The PDK used here is IHP SG13G2 with a modified .lib file: the timing, capacitance and power values were changed, while the .lef, .gds and wire RC files are unchanged. All results below are for the modified .lib, and differ from what the original PDK gives.

### src/rtl/bg_pkg.sv
// Shared definitions for the background generator: RGB332 colours, flash
// state encoding and default screen geometry.
package bg_pkg;

    // RGB332 colour constants {r[2:0], g[2:0], b[1:0]}
    localparam logic [7:0] BG_BLACK   = 8'h00;
    localparam logic [7:0] BG_YELLOW  = 8'hFC;
    localparam logic [7:0] BG_WHITE   = 8'hFF;
    localparam logic [7:0] BG_RED     = 8'hE0;
    localparam logic [7:0] BG_GREEN   = 8'h10;
    localparam logic [7:0] BG_DKGREEN = 8'h08;

    // Default visible frame size
    localparam int DEF_H_SIZE = 640;
    localparam int DEF_V_SIZE = 480;

    // Pixel coordinate width used by the VGA sync counter
    localparam int PIX_W = 11;

    // Flash animation states
    typedef enum logic [1:0] {
        IDLE      = 2'd0,
        ARMED     = 2'd1,
        FLASH_ON  = 2'd2,
        FLASH_OFF = 2'd3
    } flash_state_t;

    // Colour of a field pixel given the selected stripe bit
    function automatic logic [7:0] stripe_color(input logic stripe_bit);
        return stripe_bit ? BG_DKGREEN : BG_GREEN;
    endfunction

endpackage

### src/rtl/bg_flash_fsm.sv
// Frame-synchronous flash animator for the bracket rings. A request arms the
// flash; it starts at the next frame boundary and blinks ON/OFF every
// BLINK_FRAMES frames for FLASH_FRAMES frames. A request while running
// restarts the duration without disturbing the blink phase.
module bg_flash_fsm
    import bg_pkg::*;
#(
    parameter int FLASH_FRAMES = 32,
    parameter int BLINK_FRAMES = 4
) (
    input  logic clk,
    input  logic reset,
    input  logic startOfFrame,
    input  logic flashReq,
    output logic flashOn,
    output logic flashBusy
);

    localparam logic [7:0] FLASH_LOAD = 8'(FLASH_FRAMES);
    localparam logic [7:0] BLINK_LOAD = 8'(BLINK_FRAMES);

    flash_state_t state_q, state_d;
    logic [7:0]   frame_cnt_q, frame_cnt_d;
    logic [7:0]   phase_cnt_q, phase_cnt_d;
    logic         busy_q, busy_d;
    logic [7:0]   frame_dec;
    logic [7:0]   phase_dec;

    // Next-state, counter and busy computation
    always_comb begin
        state_d     = state_q;
        frame_cnt_d = frame_cnt_q;
        phase_cnt_d = phase_cnt_q;
        frame_dec   = frame_cnt_q - 8'd1;
        phase_dec   = phase_cnt_q - 8'd1;

        case (state_q)
            IDLE: begin
                // A request coinciding with a frame boundary still only arms,
                // so the flash always begins on a clean frame.
                if (flashReq) begin
                    state_d = ARMED;
                end
            end
            ARMED: begin
                if (startOfFrame) begin
                    state_d     = FLASH_ON;
                    frame_cnt_d = FLASH_LOAD;
                    phase_cnt_d = BLINK_LOAD;
                end
            end
            FLASH_ON, FLASH_OFF: begin
                if (startOfFrame) begin
                    frame_cnt_d = frame_dec;
                    phase_cnt_d = phase_dec;
                    // End of flash wins over a blink toggle, unless a retrigger
                    // on this very edge extends the flash.
                    if (frame_dec == 8'd0 && !flashReq) begin
                        state_d = IDLE;
                    end else if (phase_dec == 8'd0) begin
                        state_d     = (state_q == FLASH_ON) ? FLASH_OFF : FLASH_ON;
                        phase_cnt_d = BLINK_LOAD;
                    end
                end
                if (flashReq) begin
                    frame_cnt_d = FLASH_LOAD;
                end
            end
            default: begin
                state_d = IDLE;
            end
        endcase

        busy_d = (state_d != IDLE);
    end

    // State and counter registers
    always_ff @(posedge clk or posedge reset) begin
        if (reset) begin
            state_q     <= IDLE;
            frame_cnt_q <= 8'd0;
            phase_cnt_q <= 8'd0;
            busy_q      <= 1'b0;
        end else begin
            state_q     <= state_d;
            frame_cnt_q <= frame_cnt_d;
            phase_cnt_q <= phase_cnt_d;
            busy_q      <= busy_d;
        end
    end

    assign flashOn   = (state_q == FLASH_ON);
    assign flashBusy = busy_q;

endmodule

### src/rtl/back_ground_draw_frames.sv
// Background layer for the VGA path: yellow outer border, NUM_BRACKETS nested
// bracket rings (white, or red while flashing) and a two-tone striped field.
// Output colour is registered: one clock from pixelX/pixelY to BG_RGB.
// Build option: define BG_SCROLL_EN to build the per-frame stripe scroll
// register; without it the stripes are static and scrollEn is ignored.
module back_ground_draw_frames
    import bg_pkg::*;
#(
    parameter int H_SIZE         = DEF_H_SIZE,
    parameter int V_SIZE         = DEF_V_SIZE,
    parameter int BRACKET_OFFSET = 10,
    parameter int NUM_BRACKETS   = 2,
    parameter int STRIPE_LOG2    = 4,
    parameter int FLASH_FRAMES   = 32,
    parameter int BLINK_FRAMES   = 4
) (
    input  logic             clk,
    input  logic             reset,
    input  logic [PIX_W-1:0] pixelX,
    input  logic [PIX_W-1:0] pixelY,
    input  logic             startOfFrame,
    input  logic             flashReq,
    input  logic             scrollEn,
    output logic [7:0]       BG_RGB,
    output logic             flashBusy
);

    localparam logic [PIX_W-1:0] H_LIM  = PIX_W'(H_SIZE);
    localparam logic [PIX_W-1:0] V_LIM  = PIX_W'(V_SIZE);
    localparam logic [PIX_W-1:0] H_LAST = PIX_W'(H_SIZE - 1);
    localparam logic [PIX_W-1:0] V_LAST = PIX_W'(V_SIZE - 1);

    logic                   flash_on;
    logic [NUM_BRACKETS-1:0] ring_hit;
    logic [STRIPE_LOG2:0]   scroll_lo;
    logic [STRIPE_LOG2:0]   stripe_sum;
    logic                   stripe_bit;
    logic [7:0]             rgb_q, rgb_d;

    bg_flash_fsm #(
        .FLASH_FRAMES (FLASH_FRAMES),
        .BLINK_FRAMES (BLINK_FRAMES)
    ) u_flash (
        .clk          (clk),
        .reset        (reset),
        .startOfFrame (startOfFrame),
        .flashReq     (flashReq),
        .flashOn      (flash_on),
        .flashBusy    (flashBusy)
    );

`ifdef BG_SCROLL_EN
    logic [PIX_W-1:0] scroll_off_q, scroll_off_d;

    // Scroll offset advances once per frame while enabled, wrapping naturally
    always_comb begin
        scroll_off_d = scroll_off_q;
        if (startOfFrame && scrollEn) begin
            scroll_off_d = scroll_off_q + 1'b1;
        end
    end

    // Scroll offset register
    always_ff @(posedge clk or posedge reset) begin
        if (reset) begin
            scroll_off_q <= '0;
        end else begin
            scroll_off_q <= scroll_off_d;
        end
    end

    assign scroll_lo = scroll_off_q[STRIPE_LOG2:0];
`else
    logic unused_scroll_en;

    assign unused_scroll_en = scrollEn;
    assign scroll_lo        = '0;
`endif

    // One comparator set per ring: left/top at k*offset, right/bottom mirrored
    genvar gi;
    generate
        for (gi = 0; gi < NUM_BRACKETS; gi++) begin : g_ring
            localparam int               RING_OFF = (gi + 1) * BRACKET_OFFSET;
            localparam logic [PIX_W-1:0] RING_LO  = PIX_W'(RING_OFF);
            localparam logic [PIX_W-1:0] RING_HX  = PIX_W'(H_SIZE - 1 - RING_OFF);
            localparam logic [PIX_W-1:0] RING_HY  = PIX_W'(V_SIZE - 1 - RING_OFF);

            assign ring_hit[gi] = (pixelX == RING_LO) || (pixelY == RING_LO) ||
                                  (pixelX == RING_HX) || (pixelY == RING_HY);
        end
    endgenerate

    // Carries only propagate upward, so the stripe bit of the full 12-bit sum
    // equals the top bit of a sum over just the low STRIPE_LOG2+1 bits.
    assign stripe_sum = pixelX[STRIPE_LOG2:0] + pixelY[STRIPE_LOG2:0] + scroll_lo;
    assign stripe_bit = ((stripe_sum >> STRIPE_LOG2) != '0);

    // Priority pixel classifier: off-screen, border, rings, striped field
    always_comb begin
        rgb_d = stripe_color(stripe_bit);
        if (pixelX >= H_LIM || pixelY >= V_LIM) begin
            rgb_d = BG_BLACK;
        end else if (pixelX == '0 || pixelY == '0 ||
                     pixelX == H_LAST || pixelY == V_LAST) begin
            rgb_d = BG_YELLOW;
        end else if (|ring_hit) begin
            rgb_d = flash_on ? BG_RED : BG_WHITE;
        end
    end

    // Output colour register
    always_ff @(posedge clk or posedge reset) begin
        if (reset) begin
            rgb_q <= BG_WHITE;
        end else begin
            rgb_q <= rgb_d;
        end
    end

    assign BG_RGB = rgb_q;

endmodule

### config.mk
export PLATFORM = ihp-sg13g2
export DESIGN_NAME = back_ground_draw_frames
export DESIGN_NICKNAME = d
export VERILOG_FILES = /design/src/rtl/bg_pkg.sv /design/src/rtl/bg_flash_fsm.sv /design/src/rtl/back_ground_draw_frames.sv
export SDC_FILE = /design/constraint.sdc
export NUM_CORES = 1
export LEC_CHECK = 0
export ABC_CLOCK_PERIOD_IN_PS = 1300
export BUFFER_PORTS_ARGS = -buffer_cell sg13g2_buf_2
export CORE_MARGIN = 30
export CORE_UTILIZATION = 50
export DETAILED_ROUTE_END_ITERATION = 10
export GPL_ROUTABILITY_DRIVEN = 0
export LIB_FILES = /design/modified/sg13g2_stdcell_typ_1p20V_25C.lib
export PLACE_DENSITY = 0.77
export SLEW_MARGIN = 40
export SYNTH_ARGS = -nofsm -noshare
export SYNTH_HDL_FRONTEND = slang
export SYNTH_SLANG_ARGS = --single-unit
### constraint.sdc
create_clock -name clk -period 1.3 [get_ports clk]
set_clock_uncertainty 0.05 [all_clocks]
set_input_delay 0 -clock clk [delete_from_list [all_inputs] [get_ports clk]]
set_output_delay 0 -clock clk [all_outputs]
set_load 0.01 [all_outputs]
### ihp-sg13g2_excerpts/config.mk
# From ihp-sg13g2/config.mk (excerpt)
# The design's config.mk overrides what is set with ?=.
export DONT_USE_CELLS += \
sg13g2_lgcp_1 \
sg13g2_sighold \
sg13g2_slgcp_1 \
sg13g2_dfrbp_2
export IO_PLACER_V ?= Metal2
export IO_PLACER_H ?= Metal3
export MIN_ROUTING_LAYER    ?= Metal2
export MAX_ROUTING_LAYER    ?= Metal5
### ihp-sg13g2_excerpts/tech.lef
# From ihp-sg13g2/lef/sg13g2_tech.lef (excerpt)
LAYER Metal2
  TYPE ROUTING ;
  DIRECTION VERTICAL ;
  PITCH 0.48 ;
  WIDTH 0.20 ;
END Metal2
LAYER Metal3
  TYPE ROUTING ;
  DIRECTION HORIZONTAL ;
  PITCH 0.42 ;
  WIDTH 0.20 ;
END Metal3
LAYER Metal4
  TYPE ROUTING ;
  DIRECTION VERTICAL ;
  PITCH 0.48 ;
  WIDTH 0.20 ;
END Metal4
LAYER Metal5
  TYPE ROUTING ;
  DIRECTION HORIZONTAL ;
  PITCH 0.42 ;
  WIDTH 0.20 ;
END Metal5
# From ihp-sg13g2/lef/sg13g2_stdcell.lef (excerpt)
SITE CoreSite
  CLASS CORE ;
  SIZE 0.48 BY 3.78 ;
END CoreSite
### ihp-sg13g2_excerpts/setRC.tcl
# From ihp-sg13g2/setRC.tcl (excerpt)
# kohm/um and pF/um, for estimates until the routed wires are extracted.
set_layer_rc -layer Metal2 -resistance 2.53519E-03 -capacitance 1.69121E-04
set_layer_rc -layer Metal3 -resistance 1.54329E-03 -capacitance 1.82832E-04
set_layer_rc -layer Metal4 -resistance 6.31424E-04 -capacitance 1.66454E-04
set_layer_rc -layer Metal5 -resistance 6.84051E-04 -capacitance 8.57431E-05
set_wire_rc -signal -resistance 2.07259E-03 -capacitance 1.73072E-04
set_wire_rc -clock -resistance 2.48603E-03 -capacitance 1.44812E-04
### ihp-sg13g2_excerpts/modified/cells.lib
/* modified .lib (not the original values) */
/* Excerpt of the modified library that the flow read. Cells: for some kinds of gate, the type with
   the most instances after synthesis (run 1). It also covers part of the worst setup path after
   synthesis (run 1). Some of that path's arcs have their delay table, with only the index points
   near the path's slews and loads. The other tables are samples, cut to their first index points.
   Everything else is left out. */
/* /design/modified/sg13g2_stdcell_typ_1p20V_25C.lib (modified) */
library (sg13g2_stdcell_typ_1p20V_25C) {
  delay_model : table_lookup;
  capacitive_load_unit (1,pf);
  leakage_power_unit : "1pW";
  time_unit : "1ns";
  voltage_unit : "1V";
  input_threshold_pct_fall : 50;
  input_threshold_pct_rise : 50;
  nom_voltage : 1.2;
  output_threshold_pct_fall : 50;
  output_threshold_pct_rise : 50;
  slew_lower_threshold_pct_fall : 20;
  slew_lower_threshold_pct_rise : 20;
  slew_upper_threshold_pct_fall : 80;
  slew_upper_threshold_pct_rise : 80;
  power_lut_template (POWER_7x7ds1) {
    variable_1 : input_transition_time;
    variable_2 : total_output_net_capacitance;
  }
  lu_table_template (TIMING_DELAY_7x7ds1) {
    variable_1 : input_net_transition;
    variable_2 : total_output_net_capacitance;
  }
  power_lut_template (passive_POWER_7x1ds1) {
    variable_1 : input_transition_time;
  }
  cell (sg13g2_a22oi_1) {
    area : 10.8486;
    cell_leakage_power : 195.8;
    pin (Y) {
      direction : "output";
      function : "!((A1*A2)+(B1*B2))";
      timing () {
        related_pin : "A1";
        timing_sense : negative_unate;
        timing_type : combinational;
        cell_rise (TIMING_DELAY_7x7ds1) {
          index_1 ("0.0186, 0.0966");
          index_2 ("0.001, 0.0234, 0.039");
          values ( \
            "0.0735424, 0.252348, 0.375008", \
            "0.111558, 0.297644, 0.420811" \
          );
        }
      }
    }
    pin (A1) {
      direction : "input";
      capacitance : 0.00375537;
      rise_capacitance : 0.00372749;
      fall_capacitance : 0.00378325;
    }
    pin (A2) {
      direction : "input";
      capacitance : 0.00374578;
      rise_capacitance : 0.00380794;
      fall_capacitance : 0.00368364;
    }
    pin (B1) {
      direction : "input";
      capacitance : 0.00367582;
      rise_capacitance : 0.00384181;
      fall_capacitance : 0.00350985;
    }
    pin (B2) {
      direction : "input";
      capacitance : 0.00364862;
      rise_capacitance : 0.00372534;
      fall_capacitance : 0.00357192;
    }
  }
  cell (sg13g2_and2_1) {
    area : 9.072;
    cell_leakage_power : 231.185;
    pin (X) {
      direction : "output";
      function : "(A*B)";
      timing () {
        related_pin : "A";
        timing_sense : positive_unate;
        timing_type : combinational;
        cell_rise (TIMING_DELAY_7x7ds1) {
          index_1 ("0.0186, 0.0966, 0.174");
          index_2 ("0.001, 0.0234");
          values ( \
            "0.0835348, 0.170203", \
            "0.124094, 0.211989", \
            "0.15071, 0.239646" \
          );
        }
      }
    }
    pin (A) {
      direction : "input";
      capacitance : 0.00239001;
      rise_capacitance : 0.00239171;
      fall_capacitance : 0.0023883;
    }
    pin (B) {
      direction : "input";
      capacitance : 0.00238395;
      rise_capacitance : 0.00243413;
      fall_capacitance : 0.00233378;
    }
  }
  cell (sg13g2_buf_1) {
    area : 7.2576;
    cell_leakage_power : 248.213;
    pin (X) {
      direction : "output";
      function : "A";
      timing () {
        related_pin : "A";
        timing_sense : positive_unate;
        timing_type : combinational;
        cell_rise (TIMING_DELAY_7x7ds1) {
          index_1 ("0.0186, 0.0966");
          index_2 ("0.001, 0.0234, 0.039");
          values ( \
            "0.0621261, 0.144144, 0.198614", \
            "0.103718, 0.186535, 0.241094" \
          );
        }
      }
    }
    pin (A) {
      direction : "input";
      capacitance : 0.0028066;
      rise_capacitance : 0.00284299;
      fall_capacitance : 0.00277022;
    }
  }
  cell (sg13g2_dfrbpq_1) {
    area : 48.9888;
    cell_leakage_power : 770.879;
    pin (Q) {
      direction : "output";
      function : "IQ";
      timing () {
        related_pin : "CLK";
        timing_sense : non_unate;
        timing_type : rising_edge;
        cell_fall (TIMING_DELAY_7x7ds1) {
          index_1 ("0.0186, 0.0966");
          index_2 ("0.001, 0.0234");
          values ( \
            "0.163542, 0.221665", \
            "0.203408, 0.261664" \
          );
        }
      }
    }
    pin (CLK) {
      direction : "input";
      capacitance : 0.00393295;
      rise_capacitance : 0.00421648;
      fall_capacitance : 0.00360216;
      internal_power () {
        rise_power (passive_POWER_7x1ds1) {
          index_1 ("0.0186, 0.0966, 0.174");
          values ( \
            "0.0146922, 0.0141785, 0.0142136" \
          );
        }
      }
    }
    pin (D) {
      direction : "input";
      capacitance : 0.00201586;
      rise_capacitance : 0.00200153;
      fall_capacitance : 0.0020302;
    }
    pin (RESET_B) {
      direction : "input";
      capacitance : 0.00722306;
      rise_capacitance : 0.00723716;
      fall_capacitance : 0.0072113;
    }
    ff (IQ,IQN) {
      clear : "RESET_B'";
      clocked_on : "CLK";
      next_state : "D";
    }
  }
  cell (sg13g2_inv_1) {
    area : 5.4432;
    cell_leakage_power : 153.098;
    pin (Y) {
      direction : "output";
      function : "!(A)";
      timing () {
        related_pin : "A";
        timing_sense : negative_unate;
        timing_type : combinational;
        cell_rise (TIMING_DELAY_7x7ds1) {
          index_1 ("0.0186, 0.0966, 0.174");
          index_2 ("0.001, 0.0234");
          values ( \
            "0.0172743, 0.0713134", \
            "0.0334601, 0.106998", \
            "0.0415458, 0.135265" \
          );
        }
      }
    }
    pin (A) {
      direction : "input";
      capacitance : 0.00349829;
      rise_capacitance : 0.00356142;
      fall_capacitance : 0.00343517;
    }
  }
  cell (sg13g2_mux2_1) {
    area : 18.144;
    cell_leakage_power : 320.241;
    pin (X) {
      direction : "output";
      function : "(!S*A0)+(S*A1)";
      timing () {
        related_pin : "A0";
        timing_sense : positive_unate;
        timing_type : combinational;
        cell_rise (TIMING_DELAY_7x7ds1) {
          index_1 ("0.0186, 0.0966");
          index_2 ("0.001, 0.0234");
          values ( \
            "0.0754296, 0.142855", \
            "0.109336, 0.177079" \
          );
        }
      }
    }
    pin (A0) {
      direction : "input";
      capacitance : 0.00283616;
      rise_capacitance : 0.00287947;
      fall_capacitance : 0.00279284;
    }
    pin (A1) {
      direction : "input";
      capacitance : 0.0029423;
      rise_capacitance : 0.00298544;
      fall_capacitance : 0.00289917;
    }
    pin (S) {
      direction : "input";
      capacitance : 0.00515132;
      rise_capacitance : 0.00519852;
      fall_capacitance : 0.00510411;
    }
  }
  cell (sg13g2_nand2_1) {
    area : 7.2576;
    cell_leakage_power : 99.9321;
    pin (Y) {
      direction : "output";
      function : "!(A*B)";
      timing () {
        related_pin : "B";
        timing_sense : negative_unate;
        timing_type : combinational;
        cell_fall (TIMING_DELAY_7x7ds1) {
          index_1 ("0.0966, 0.174, 0.3294, 0.6408");
          index_2 ("0.001, 0.0234");
          values ( \
            "0.0716333, 0.198072", \
            "0.0887654, 0.235631", \
            "0.1108, 0.297103", \
            "0.14007, 0.392754" \
          );
        }
      }
    }
    pin (A) {
      direction : "input";
      capacitance : 0.00282821;
      rise_capacitance : 0.00286909;
      fall_capacitance : 0.00278734;
    }
    pin (B) {
      direction : "input";
      capacitance : 0.00291856;
      rise_capacitance : 0.00303411;
      fall_capacitance : 0.002803;
    }
  }
  cell (sg13g2_nor2_1) {
    area : 7.2576;
    cell_leakage_power : 140.97;
    pin (Y) {
      direction : "output";
      function : "!(A+B)";
      internal_power () {
        related_pin : "B";
        rise_power (POWER_7x7ds1) {
          index_1 ("0.0186, 0.0966, 0.174");
          index_2 ("0.001, 0.0234, 0.039");
          values ( \
            "0.00307025, 0.00364451, 0.00364796", \
            "0.0029556, 0.00329636, 0.00334518", \
            "0.00316739, 0.00326596, 0.00329213" \
          );
        }
      }
    }
    pin (A) {
      direction : "input";
      capacitance : 0.00322312;
      rise_capacitance : 0.00319291;
      fall_capacitance : 0.00325333;
    }
    pin (B) {
      direction : "input";
      capacitance : 0.0030942;
      rise_capacitance : 0.00317234;
      fall_capacitance : 0.00301606;
    }
  }
  cell (sg13g2_nor2b_1) {
    area : 9.072;
    pin (Y) {
      direction : "output";
      function : "!(A+!B_N)";
      timing () {
        related_pin : "A";
        timing_sense : negative_unate;
        timing_type : combinational;
        cell_fall (TIMING_DELAY_7x7ds1) {
          index_1 ("0.0966, 0.174, 0.3294");
          index_2 ("0.001, 0.0234, 0.039");
          values ( \
            "0.0581569, 0.161714, 0.212332", \
            "0.0735498, 0.208103, 0.267534", \
            "0.0928251, 0.277491, 0.35409" \
          );
        }
      }
    }
    pin (A) {
      direction : "input";
      capacitance : 0.00309889;
      rise_capacitance : 0.00317722;
      fall_capacitance : 0.00302055;
    }
    pin (B_N) {
      direction : "input";
      capacitance : 0.00240189;
      rise_capacitance : 0.0024339;
      fall_capacitance : 0.00236988;
    }
  }
  cell (sg13g2_nor3_1) {
    area : 9.072;
    pin (Y) {
      direction : "output";
      function : "!(A+B+C)";
      timing () {
        related_pin : "B";
        timing_sense : negative_unate;
        timing_type : combinational;
        cell_rise (TIMING_DELAY_7x7ds1) {
          index_1 ("0.0186, 0.0966");
          index_2 ("0.001, 0.0234, 0.039");
          values ( \
            "0.0962939, 0.364723, 0.549354", \
            "0.130252, 0.403507, 0.588635" \
          );
        }
      }
    }
    pin (A) {
      direction : "input";
      capacitance : 0.00319164;
      rise_capacitance : 0.00314834;
      fall_capacitance : 0.00323493;
    }
    pin (B) {
      direction : "input";
      capacitance : 0.0032036;
      rise_capacitance : 0.00319341;
      fall_capacitance : 0.00321379;
    }
    pin (C) {
      direction : "input";
      capacitance : 0.00307269;
      rise_capacitance : 0.00315475;
      fall_capacitance : 0.00299062;
    }
  }
  cell (sg13g2_nor4_1) {
    area : 10.8864;
    pin (Y) {
      direction : "output";
      function : "!(A+B+C+D)";
      timing () {
        related_pin : "D";
        timing_sense : negative_unate;
        timing_type : combinational;
        cell_rise (TIMING_DELAY_7x7ds1) {
          index_1 ("0.0186, 0.0966, 0.174");
          index_2 ("0.001, 0.0234, 0.039");
          values ( \
            "0.0962312, 0.459923, 0.707524", \
            "0.12925, 0.494316, 0.743074", \
            "0.154895, 0.530904, 0.779451" \
          );
        }
      }
    }
    pin (A) {
      direction : "input";
      capacitance : 0.00316595;
      rise_capacitance : 0.00312954;
      fall_capacitance : 0.00320236;
    }
    pin (B) {
      direction : "input";
      capacitance : 0.00318318;
      rise_capacitance : 0.0031735;
      fall_capacitance : 0.00319285;
    }
    pin (C) {
      direction : "input";
      capacitance : 0.00315067;
      rise_capacitance : 0.00316534;
      fall_capacitance : 0.00313599;
    }
    pin (D) {
      direction : "input";
      capacitance : 0.00300255;
      rise_capacitance : 0.00309993;
      fall_capacitance : 0.00290517;
    }
  }
  cell (sg13g2_o21ai_1) {
    area : 9.072;
    cell_leakage_power : 192.493;
    pin (Y) {
      direction : "output";
      function : "!((A1+A2)*B1)";
      timing () {
        related_pin : "A2";
        timing_sense : negative_unate;
        timing_type : combinational;
        cell_rise (TIMING_DELAY_7x7ds1) {
          index_1 ("0.0186, 0.0966");
          index_2 ("0.001, 0.0234");
          values ( \
            "0.0596535, 0.220691", \
            "0.0896553, 0.257032" \
          );
        }
      }
      internal_power () {
        related_pin : "B1";
        rise_power (POWER_7x7ds1) {
          index_1 ("0.0186, 0.0966, 0.174");
          index_2 ("0.001, 0.0234, 0.039");
          values ( \
            "0.00167436, 0.0021821, 0.00217457", \
            "0.00152273, 0.00194875, 0.00198728", \
            "0.00166932, 0.00180573, 0.00194054" \
          );
        }
      }
    }
    pin (A1) {
      direction : "input";
      capacitance : 0.00350641;
      rise_capacitance : 0.00360275;
      fall_capacitance : 0.00341008;
    }
    pin (A2) {
      direction : "input";
      capacitance : 0.00347422;
      rise_capacitance : 0.00366864;
      fall_capacitance : 0.00327981;
    }
    pin (B1) {
      direction : "input";
      capacitance : 0.00333802;
      rise_capacitance : 0.0034316;
      fall_capacitance : 0.00324443;
    }
  }
  cell (sg13g2_or2_1) {
    area : 9.072;
    cell_leakage_power : 145.917;
    pin (X) {
      direction : "output";
      function : "(A+B)";
      timing () {
        related_pin : "B";
        timing_sense : positive_unate;
        timing_type : combinational;
        cell_fall (TIMING_DELAY_7x7ds1) {
          index_1 ("0.0186, 0.0966");
          index_2 ("0.001, 0.0234");
          values ( \
            "0.111821, 0.196034", \
            "0.15337, 0.238707" \
          );
        }
      }
    }
    pin (A) {
      direction : "input";
      capacitance : 0.00234531;
      rise_capacitance : 0.00233634;
      fall_capacitance : 0.00235428;
    }
    pin (B) {
      direction : "input";
      capacitance : 0.00218226;
      rise_capacitance : 0.00223151;
      fall_capacitance : 0.00213301;
    }
  }
  cell (sg13g2_xnor2_1) {
    area : 14.5152;
    cell_leakage_power : 241.511;
    pin (Y) {
      direction : "output";
      function : "!(A^B)";
      timing () {
        related_pin : "A";
        timing_sense : non_unate;
        timing_type : combinational;
        cell_rise (TIMING_DELAY_7x7ds1) {
          index_1 ("0.0186, 0.0966, 0.174");
          index_2 ("0.001, 0.0234, 0.039");
          values ( \
            "0.0467806, 0.160317, 0.237658", \
            "0.0704665, 0.187981, 0.265636", \
            "0.0851806, 0.211876, 0.290201" \
          );
        }
      }
    }
    pin (A) {
      direction : "input";
      capacitance : 0.00550935;
      rise_capacitance : 0.00554188;
      fall_capacitance : 0.00547683;
    }
    pin (B) {
      direction : "input";
      capacitance : 0.00498654;
      rise_capacitance : 0.00500742;
      fall_capacitance : 0.00496567;
    }
  }
}
Results with the modified .lib:
=== After elaboration in Yosys (flattened, before gate mapping) ===
Cells that the tools add are included.
W data, S select, Z words.

* Register bits: 27
* Latch bits: 0
* RAM bits: 0
* ROM bits: 0
* Input port bits: 27
* Output and inout port bits: 9
* Word-level logic and storage cells: 70
* Memories kept: 0

* $add $sub $neg: 3
* Multipliers: 0
* Divide/modulo/power cells: 0
* Magnitude comparators: 2
* Equal/unequal tests: 16
* Shift operators: 0
* Mux-type cells: 21
* Bitwise operators: 0
* Reductions and logical operators: 23

{| class="wikitable"
|+ Operator list
! cell !! count
|-
| $mux W8 || 10
|-
| $eq A11 B10 Y1 const B || 3
|-
| $eq A11 B9 Y1 const B || 3
|-
| $pmux W8 S2 || 2
|-
| $eq A11 B4 Y1 const B || 2
|-
| $eq A11 B5 Y1 const B || 2
|-
| $logic_not A11 Y1 || 2
|-
| $logic_not A8 Y1 || 2
|-
| $sub A8 B1 Y8 const B || 2
|-
| $ge A11 B10 Y1 const B || 1
|-
| $ge A11 B9 Y1 const B || 1
|-
| $logic_or A1 B1 Y1 || 10
|-
| $mux W2 || 5
|-
| $mux W5 || 2
|-
| $pmux W2 S3 || 1
|-
| $reduce_and A3 Y1 || 2
|-
| $add A5 B5 Y5 || 1
|-
| $eq A2 B2 Y1 const B || 2
|-
| $ne A2 B2 Y1 const B || 2
|-
| $reduce_bool A2 Y1 || 2
|-
| $reduce_or A2 Y1 || 2
|-
| $ne A3 B3 Y1 const B || 1
|-
| $eq A2 B1 Y1 const B || 1
|-
| $logic_not A2 Y1 || 1
|-
| 3 further kinds || 3
|}

=== Depth between registers and ports, before layout ===
Gate-level depths: netlist (run 1).

* Word-level depth: 8
* Gate-level depth with buffers: 6
* Depth with buffers taken out: 6

=== Hierarchy ===
A second synthesis (run 1) with hierarchy kept.

* Cells, all modules: 198
* Area, all modules: 2875.4 µm²

{| class="wikitable"
|+ By module, submodules not included
! module !! times used !! cells each !! area each (µm²) !! sequential area each (µm²)
|-
| bg_flash_fsm || 1 || 127 || 1944.8 || 930.8
|-
| back_ground_draw_frames || 1 || 71 || 930.6 || 244.9
|}

=== Worst setup path after synthesis (run 1) ===
Ideal clock, no wire load.

* Kind: flip-flop to flip-flop
* From: register u_flash.phase_cnt_q[4]
* To: register u_flash.phase_cnt_q[7]
* Library setup time: 138 ps
* Arrival: 1024 ps
* Required time: 1112 ps
* Setup slack: 88 ps
* Stages on the path, launching flop included: 7
* Buffers on the path: 0
* Clock period less this slack: 1212 ps
* Cell sequence: dfrbpq_1 -> nor3_1 -> nand2_1 -> or2_1 -> nor4_1 -> nor2b_1 -> o21ai_1

* Cells in the longest elaborated chain, start to end: 6

{| class="wikitable"
|+ RTL lines
! item !! line !! RTL
|-
| start: declaration || bg_flash_fsm.sv:24 || <nowiki>logic [7:0] phase_cnt_q, phase_cnt_d;</nowiki>
|-
| start signal: assignment || bg_flash_fsm.sv:87 || <nowiki>phase_cnt_q <= phase_cnt_d;</nowiki>
|-
| $sub A8 B1 Y8 * || bg_flash_fsm.sv:35 || <nowiki>phase_dec = phase_cnt_q - 8'd1;</nowiki>
|-
| $logic_not A8 Y1 || bg_flash_fsm.sv:60 || <nowiki>end else if (phase_dec == 8'd0) begin</nowiki>
|-
| $mux W8 || bg_flash_fsm.sv:60 ||
|-
| $mux W8 * || bg_flash_fsm.sv:58 || <nowiki>if (frame_dec == 8'd0 && !flashReq) begin</nowiki>
|-
| $mux W8 * || bg_flash_fsm.sv:53 || <nowiki>if (startOfFrame) begin</nowiki>
|-
| $pmux W8 S2 * || bg_flash_fsm.sv:37 || <nowiki>case (state_q)</nowiki>
|}

Every way passes the cells marked *; elsewhere a longest branch is shown, timed or not. The select of a mux whose other input is x is not followed.
A chain may end at the register's enable or synchronous reset.

=== Worst setup path in the final report (run 1) ===
* From: register u_flash.frame_cnt_q[3]
* To: register u_flash.frame_cnt_q[6]

* Cells in the longest elaborated chain, start to end: 4

{| class="wikitable"
|+ RTL lines
! item !! line !! RTL
|-
| start: declaration || bg_flash_fsm.sv:23 || <nowiki>logic [7:0] frame_cnt_q, frame_cnt_d;</nowiki>
|-
| start signal: assignment || bg_flash_fsm.sv:86 || <nowiki>frame_cnt_q <= frame_cnt_d;</nowiki>
|-
| $sub A8 B1 Y8 || bg_flash_fsm.sv:34 || <nowiki>frame_dec = frame_cnt_q - 8'd1;</nowiki>
|-
| $mux W8 || bg_flash_fsm.sv:53 ||
|-
| $mux W8 || bg_flash_fsm.sv:65 || <nowiki>if (flashReq) begin</nowiki>
|-
| $pmux W8 S2 || bg_flash_fsm.sv:37 ||
|}

Every way passes these cells. The select of a mux whose other input is x is not followed.

=== Use of the excerpt's cells after synthesis (run 1) ===
{| class="wikitable"
|+ Instances and area
! cell type !! count !! area of all instances (µm²)
|-
| o21ai_1 || 32 || 290.3
|-
| dfrbpq_1 || 24 || 1175.7
|-
| inv_1 || 22 || 119.8
|-
| nor2_1 || 20 || 145.2
|-
| nand2_1 || 17 || 123.4
|-
| a22oi_1 || 10 || 108.5
|-
| and2_1 || 8 || 72.6
|-
| nor3_1 || 7 || 63.5
|-
| nor4_1 || 5 || 54.4
|-
| nor2b_1 || 5 || 45.4
|-
| buf_1 || 4 || 29.0
|-
| mux2_1 || 2 || 36.3
|-
| or2_1 || 2 || 18.1
|-
| xnor2_1 || 1 || 14.5
|-
| types not in the excerpt (18) || 43 || 493.5
|-
| all cells || 202 || 2790.2
|}

=== Cell delays on the worst setup path before layout (run 1) ===
Ideal clock, no wire load.

* Kind: flip-flop to flip-flop
* Launch clock arrival: 0.0000 ns

{| class="wikitable"
|+ Arc by arc
! cell type !! pins !! edges !! slew at the input (ns) !! fanout !! load capacitance (pF) !! arc delay (ns)
|-
| dfrbpq_1 || CLK -> Q || rise -> fall || 0.0000 || 4 || 0.0135 || 0.1865
|-
| nor3_1 || B -> Y || fall -> rise || 0.0534 || 3 || 0.0098 || 0.2182
|-
| nand2_1 || B -> Y || rise -> fall || 0.2214 || 1 || 0.0021 || 0.1035
|-
| or2_1 || B -> X || fall -> fall || 0.0690 || 4 || 0.0146 || 0.1901
|-
| nor4_1 || D -> Y || fall -> rise || 0.0804 || 1 || 0.0032 || 0.1579
|-
| nor2b_1 || A -> Y || rise -> fall || 0.1646 || 1 || 0.0033 || 0.0850
|-
| o21ai_1 || A2 -> Y || fall -> rise || 0.0592 || 1 || 0.0020 || 0.0826
|}

* Arrival: 1.0238 ns
* Required time: 1.1122 ns
* Setup slack: 0.0884 ns

Results with the modified .lib:
==> results of run 1 <==
## synthesized netlist by cell type
cell type  count
a221oi_1       1
nor2_2         1
nor2_1        20
or4_1          1
or2_1          2
and4_1         1
a21o_1         2
nand3_1        9
nor2b_1        5
mux2_1         2
nor3_2         1
and4_2         1
nor4_2         3
inv_1         22
xnor2_1        1
nand2_1       17
dfrbpq_1      24
a22oi_1       10
a21oi_1        8
and3_1         1
nor4_1         5
or2_2          1
buf_2          1
nand2b_1       5
buf_4          1
nand2_2        1
and2_1         8
nand4_1        4
xor2_1         1
o21ai_1       32
nor3_1         7
buf_1          4
## worst reg2reg max path, stage delays in order, from the launching register on
cell	delay, ns
dfrbpq_2	0.21
or4_1	0.30
nor3_2	0.18
nand3_1	0.12
o21ai_1	0.06
a22oi_1	0.10
o21ai_1	0.12
## per-layer routing
metal,track usage [%],up-vias
Metal3,6.51,20
Metal4,0,0
Metal1,-,825
Metal5,0,-
Metal2,10.6,633
## power breakdown
group	switching [mW]	internal, mW
sequential	0.0861	1.47
clock	0.186	0.135
combinational	0.193	0.183
## final timing paths
path / from / end / slack [ns] / cells past startpoint
worst min register to register: u_flash.frame_cnt_q[7] / u_flash.frame_cnt_q[7] / 0.28 / 1
worst min-delay path: startOfFrame / u_flash.frame_cnt_q[5] / 0.05 / 3
max in group asynchronous: reset / BG_RGB[4] / 0.77 / 3
worst max register to register: u_flash.frame_cnt_q[3] / u_flash.frame_cnt_q[6] / 0.01 / 6
worst max-delay path: u_flash.frame_cnt_q[3] / u_flash.frame_cnt_q[6] / 0.01 / 6
min in group asynchronous: reset / u_flash.state_q[1] / 0.06 / 2
## through the flow
stage | TNS, ns | instances
2_1_floorplan | 0 | 202
3_3_place_gp | 0 | 246
3_5_place_dp | 0 | 246
4_1_cts | 0 | 252
5_1_grt | -0.262 | 252
6_report | 0 | 252
## state kept, by name (all words and copies together) (netlist names)
name                 cells
u_flash.state_q          2
u_flash.phase_cnt_q      8
u_flash.flashBusy        1
BG_RGB                   5
u_flash.frame_cnt_q      8
## area by class of cell
cell class                 count  area [sq um]
timing repair buffer          51           443
clock buffer                   5          72.6
inverter                      22           120
multi-input combinational    150          1470
sequential                    24          1180
fill                         294          2060
## cells by family (layout without fill, tap and decap cells)
logic type,after synthesis,after routing,share of synthesized area (%)
AOI/OAI and AO/OA,53,53,18.3
xor gates and xnor gates,2,2,1.04
and+or+nand+nor,93,93,31.0
buffers and inverters,28,78,6.18
DFF,24,24,42.1
muxes,2,2,1.30
## repair_timing
action	CTS	global route
resized for setup	0	8
endpoints found under the hold margin	1	0
hold buffers	1	0
setup endpoints to repair	0	9
==> summary.md, run 1 <==
| Metric | Value |
|---|---|
| Clock buffer depth | 2 |
| Avg Inst Size Synth | 13.8 sq um |
| Metal2 WL | 2950 microns |
| Drt first pass iters | 4 |
| Commonest non-fill, non-tap cell in the layout | buf_2 |
| Layout cell share with drive strength beyond 1 | 22.2% |
| Clock transition at path regs | 0.06 ns |
| P&R area growth vs syn | 17.6% |
| Metal3 wire length | 2320 microns |
| DP Area | 3160 sq um |
| CTS buffer count | 5 |
| N_taps | 0 |
| Most frequent cells in the layout | 35 x buf_2, 32 x o21ai_1, 22 x inv_1 |
| Worst-path cell chain | or4_1, nor3_2, nand3_1, o21ai_1, a22oi_1, o21ai_1 |
| Buf/Inv on CP | 0 |
| GRT Util Overall | 4.17% |
| Metal4 Wirelength | 98 microns |
| Top routing layer in use | Metal4 |
| GRT overflow | 0 |
| Crit end category | flip-flop |
| Detailed Place HPWL | 4450 microns |
| CP Data Required Time | 1.38 ns |
| Ant diodes | 0 |
| Most frequent CP cell | o21ai_1 |
| RSZ-0062 raised after global routing | true |
| Top-area cell type share of the netlist area | 42.1% |
| Setup violators final | 0 |
| DRC viols | 0 |
| Vias per inst | 5.87 |
| Detailed-route via count | 1478 |
| Antenna-violating nets left | 0 |
| Rows | 19 |
| Crit path max fanout | 3 |
| Hold Slack | 0.0538 ns |
| First-pass GRT wire length | 8360 microns |
| Top post-synthesis cells by area | dfrbpq_1 42%, o21ai_1 10%, nor2_1 5.2% |
| Post-synthesis sequential area ratio | 42.1% |
| Die Height | 135 microns |
| Max-cap violations | 0 |
| Largest stage delay on the critical path | 0.30 ns |
| Wire per inst | 21.3 microns |
| Synth warn | 1 |
| Crit path DAT | 1.36 ns |
| Nets | 281 |
| Final worst setup slack | 0.0130 ns |
| Cell taking the most area after synthesis | dfrbpq_1 |
| Cell area after synthesis | 2790 sq um |
| Dpl ws | 0.00503 ns |
| Slew HR | 82.2% |
| Power per cell area | 688 nW/um^2 |
| Highest Clock Rate | 777 MHz |
| Num Clock Sinks | 24 |
| Crit path max-delay family | simple AND/OR/NAND/NOR gates |
| Pin count of the biggest net entering global routing | 9 |
| Tcrit/Tclk final | 99.0% |
| Fin. Hold Viols | 0 |
| Outcome | finished, final reports clean |
| Initial core utilization | 52.2% |
| Worst path slowest cell | or4_1 |
| Die X | 135 microns |
| Critical path class | flip-flop to flip-flop |
| Post-layout util | 61.4% |
| Leakage power | 305 nW |
| Worst Tran Pin Value | 0.446 ns |
| Syn nets | 229 |
| WL final | 5370 microns |
| Max-fanout violation count | 0 |
| Clock latency on the worst-skew pair | 0.26 ns |
| Iter 0 DRT Violations | 71 |
| Setup repair bufs after CTS | 0 |
| Finished Cell Area | 3280 sq um |
| Port Buffers | 34 |
| Gate count of the mapped netlist | 202 |
| CTS tree | done |
| Min-Delay Path Class | primary input to flip-flop |
| Root Driver | buf_4 |
| Die area | 18100 sq um |
| Library cells used by synthesis | 32 |
| CP Launch Type | flip-flop |
| VDD IR max | 6.46 mV |
| #FFs+latches synth | 24 |
| IO Pins | 36 |
| Initial antenna violation count | 0 |
| Vias in the first global route | 1452 |
| H-tree depth | 2 |
| Core Footprint | 5340 sq um |
| Fin. max-slew vios | 0 |
| Fin crit period | 1.29 ns |
| Tot Pwr | 2.26 mW |
Note: power is estimated with default switching activity, not from simulation.
==> run 2: changes to the inputs <==
--- a/config.mk
+++ b/config.mk
@@ -9,3 +9,2 @@
 export BUFFER_PORTS_ARGS = -buffer_cell sg13g2_buf_2
-export CORE_MARGIN = 30
 export CORE_UTILIZATION = 50
==> constraint.sdc (replaced) <==
create_clock -name clk -period 1.3 [get_ports clk]
set_clock_uncertainty 0.05 [all_clocks]
set_input_delay 0.195 -clock clk [delete_from_list [all_inputs] [get_ports clk]]
set_output_delay 0.195 -clock clk [all_outputs]
set_load 0.01 [all_outputs]
Results with the modified .lib:
==> run 2 against run 1 <==
Net effect:
- count of clock-buffer cells in the layout stayed put
- register-to-register slack is essentially flat
- routed wire length decreased by 2.5%
- worst hold slack better by 0.19 ns
- clock power hardly changed
- flip-flop and latch count is the same
- sequential power about the same
- die area fell by 34%
- first-iteration DRC count is 18% lower
- cell count up 6.0%
- worst setup slack improved by 0.0034 ns
- critical path type unchanged
- largest cell class unchanged
==> summary.md, run 2 (synthesized netlist as in run 1, its figures left out) <==
| Metric | Value |
|---|---|
| Detailed Place HPWL | 4030 microns (was 4450 microns) |
| Switch Pwr | 0.485 mW (was 0.465 mW) |
| Tot Pwr | 2.28 mW (was 2.26 mW) |
| H-tree depth | 2 (unchanged) |
| Internal | 1.80 mW (was 1.79 mW) |
| WL final | 5230 microns (was 5370 microns) |
| N_taps | 0 (unchanged) |
| Die Height | 110 microns (was 135 microns) |
| Slew HR | 83.5% (was 82.2%) |
| Buf/Inv on CP | 1 (was 0) |
| First-pass GRT wire length | 8400 microns (was 8360 microns) |
| VDD IR max | 6.21 mV (was 6.46 mV) |
| Highest Clock Rate | 779 MHz (was 777 MHz) |
| Root Driver | buf_4 (unchanged) |
| Final non-filler cell total | 267 (was 252) |
| Crit path launch | u_flash.frame_cnt_q[0] (was u_flash.frame_cnt_q[3]) |
| Clock latency on the worst-skew pair | 0.26 ns (about the same) |
| Port Buffers | 34 (unchanged) |
| Worst Tran Pin Value | 0.413 ns (was 0.446 ns) |
| Outcome | finished, final reports clean (unchanged) |
| Initial core utilization | 52.2% (unchanged) |
| Clock buffer depth | 2 (unchanged) |
| Layout cell share with drive strength beyond 1 | 22.8% (was 22.2%) |
| Sequential Power Share | 68.5% (was 69.1%) |
| Reg-to-reg startpoint | u_flash.frame_cnt_q[0] (was u_flash.frame_cnt_q[3]) |
| Crit path max-delay family | simple AND/OR/NAND/NOR gates (unchanged) |
| Commonest non-fill, non-tap cell in the layout | buf_2 (unchanged) |
| Min-Delay Path Class | primary input to flip-flop (unchanged) |
| Most frequent cells in the layout | 36 x buf_2, 32 x o21ai_1, 28 x buf_1 (was 35 x buf_2, 32 x o21ai_1, 22 x inv_1) |
| Max-cap violations | 0 (unchanged) |
| Max-fanout violation count | 0 (unchanged) |
| Leakage power | 284 nW (was 305 nW) |
| Most frequent CP cell | o21ai_1 (unchanged) |
| Vias in the first global route | 1542 (was 1452) |
| Die area | 12000 sq um (was 18100 sq um) |
| Logic pwr share | 17.4% (was 16.6%) |
| Vias per inst | 5.76 (was 5.87) |
| Worst path slowest cell | or4_1 (unchanged) |
| Hold Slack | 0.240 ns (was 0.0538 ns) |
| Hold path start | flashReq (was startOfFrame) |
| Worst-path cell chain | or4_1, buf_1, nor4_2, o21ai_1, o21ai_1, a22oi_1 (was or4_1, nor3_2, nand3_1, o21ai_1, a22oi_1, o21ai_1) |
| Clock group share of total power | 14.2% (about the same) |
| Power per cell area | 664 nW/um^2 (was 688 nW/um^2) |
| RSZ-0062 raised after global routing | true (unchanged) |
| GRT overflow | 0 (unchanged) |
| Fin crit period | 1.28 ns (was 1.29 ns) |
| Drt first pass iters | 4 (unchanged) |
| GRT Util Overall | 5.98% (was 4.17%) |
| Ant diodes | 0 (unchanged) |
| Sw Share | 21.2% (was 20.6%) |
| Iter 0 DRT Violations | 58 (was 71) |
| Die X | 110 microns (was 135 microns) |
| CP Data Required Time | 1.37 ns (was 1.38 ns) |
| Rows | 19 (unchanged) |
| IO Pins | 36 (unchanged) |
| Crit end category | flip-flop (unchanged) |
| Tcrit/Tclk final | 98.7% (was 99.0%) |
| Nets | 296 (was 281) |
| Num Clock Sinks | 24 (unchanged) |
| CP Launch Type | flip-flop (unchanged) |
| Core Footprint | 5340 sq um (unchanged) |
| Pin count of the biggest net entering global routing | 9 (unchanged) |
| Detailed-route via count | 1538 (was 1478) |
| Critical path class | flip-flop to flip-flop (unchanged) |
| Crit path DAT | 1.36 ns (about the same) |
| Setup violators final | 0 (unchanged) |
| Fin. max-slew vios | 0 (unchanged) |
| Initial antenna violation count | 0 (unchanged) |
| Wire per inst | 19.6 microns (was 21.3 microns) |
| Fin. Hold Viols | 0 (unchanged) |
| Antenna-violating nets left | 0 (unchanged) |
| Crit path max fanout | 2 (was 3) |
| P&R area growth vs syn | 23.2% (was 17.6%) |
| Post-layout util | 64.3% (was 61.4%) |
| Largest stage delay on the critical path | 0.31 ns (was 0.30 ns) |
| CTS tree | done (unchanged) |
| Clock transition at path regs | 0.07 ns (was 0.06 ns) |
| Inst Count DP | 258 (was 246) |
| CTS buffer count | 5 (unchanged) |
| DRC viols | 0 (unchanged) |
==> run 2: cell count changes in the layout (fill, tap and decap cells not counted), sizes merged <==
| cell | change |
|---|---|
| buf | +16 |
| dlygate4sd3 | -1 |
==> run 2: routing by layer <==
layer   track usage, %  routed length [microns]  vias up
Metal5               0                        0        -
Metal4               0                      126        0
Metal3            9.42                     2190       24
Metal2            15.3                     2920      660
Metal1               -                        -      854
==> run 2: worst paths after layout <==
| check | endpoint | slack [ns] | depth (start not counted) |
|---|---|---|---|
| worst max-delay path | u_flash.frame_cnt_q[5] | 0.02 | 6 |
| worst min-delay path | u_flash.frame_cnt_q[6] | 0.24 | 3 |
| worst max register to register | u_flash.frame_cnt_q[5] | 0.02 | 6 |
| worst min register to register | u_flash.frame_cnt_q[7] | 0.28 | 1 |
| max in group asynchronous | BG_RGB[3] | 0.62 | 3 |
| min in group asynchronous | u_flash.phase_cnt_q[0] | 0.33 | 2 |
==> run 2: layout make-up <==
type                    count  area (sq um)
multi-input cells         150          1500
fillers                   292          1910
repair buffers             66           568
clock buffers               5          72.6
flip-flops and latches     24          1180
inverters                  22           120
==> run 2: power groups by stage <==
stage	clock network [mW]	registers, mW	logic [mW]
floorplan	0	1.55	0.257
global placement	0	1.57	0.363
detailed placement	0	1.57	0.371
CTS	0.338	1.55	0.374
global route	0.366	1.57	0.445
finish	0.323	1.56	0.397
==> run 2: timing repair <==
action,4_1_cts,5_1_grt
hold buffers,0,0
resized for setup,0,10
setup buffers,0,4
endpoints found under the setup margin,0,9
==> run 2: worst min-delay path, cell delays in order <==
cell,delay (ns)
buf_2,0.07
buf_1,0.16
o21ai_1,0.09
==> run 2: through the flow <==
stage	setup slack, ns	area (sq um)	setup TNS, ns
after floorplan	0.0884	2790	0
after global placement	-0.0864	3280	-0.364
after detailed placement	-0.107	3280	-0.418
after CTS	0.0158	3350	0
after global routing	-0.0919	3440	-0.382
final	0.0164	3440	0
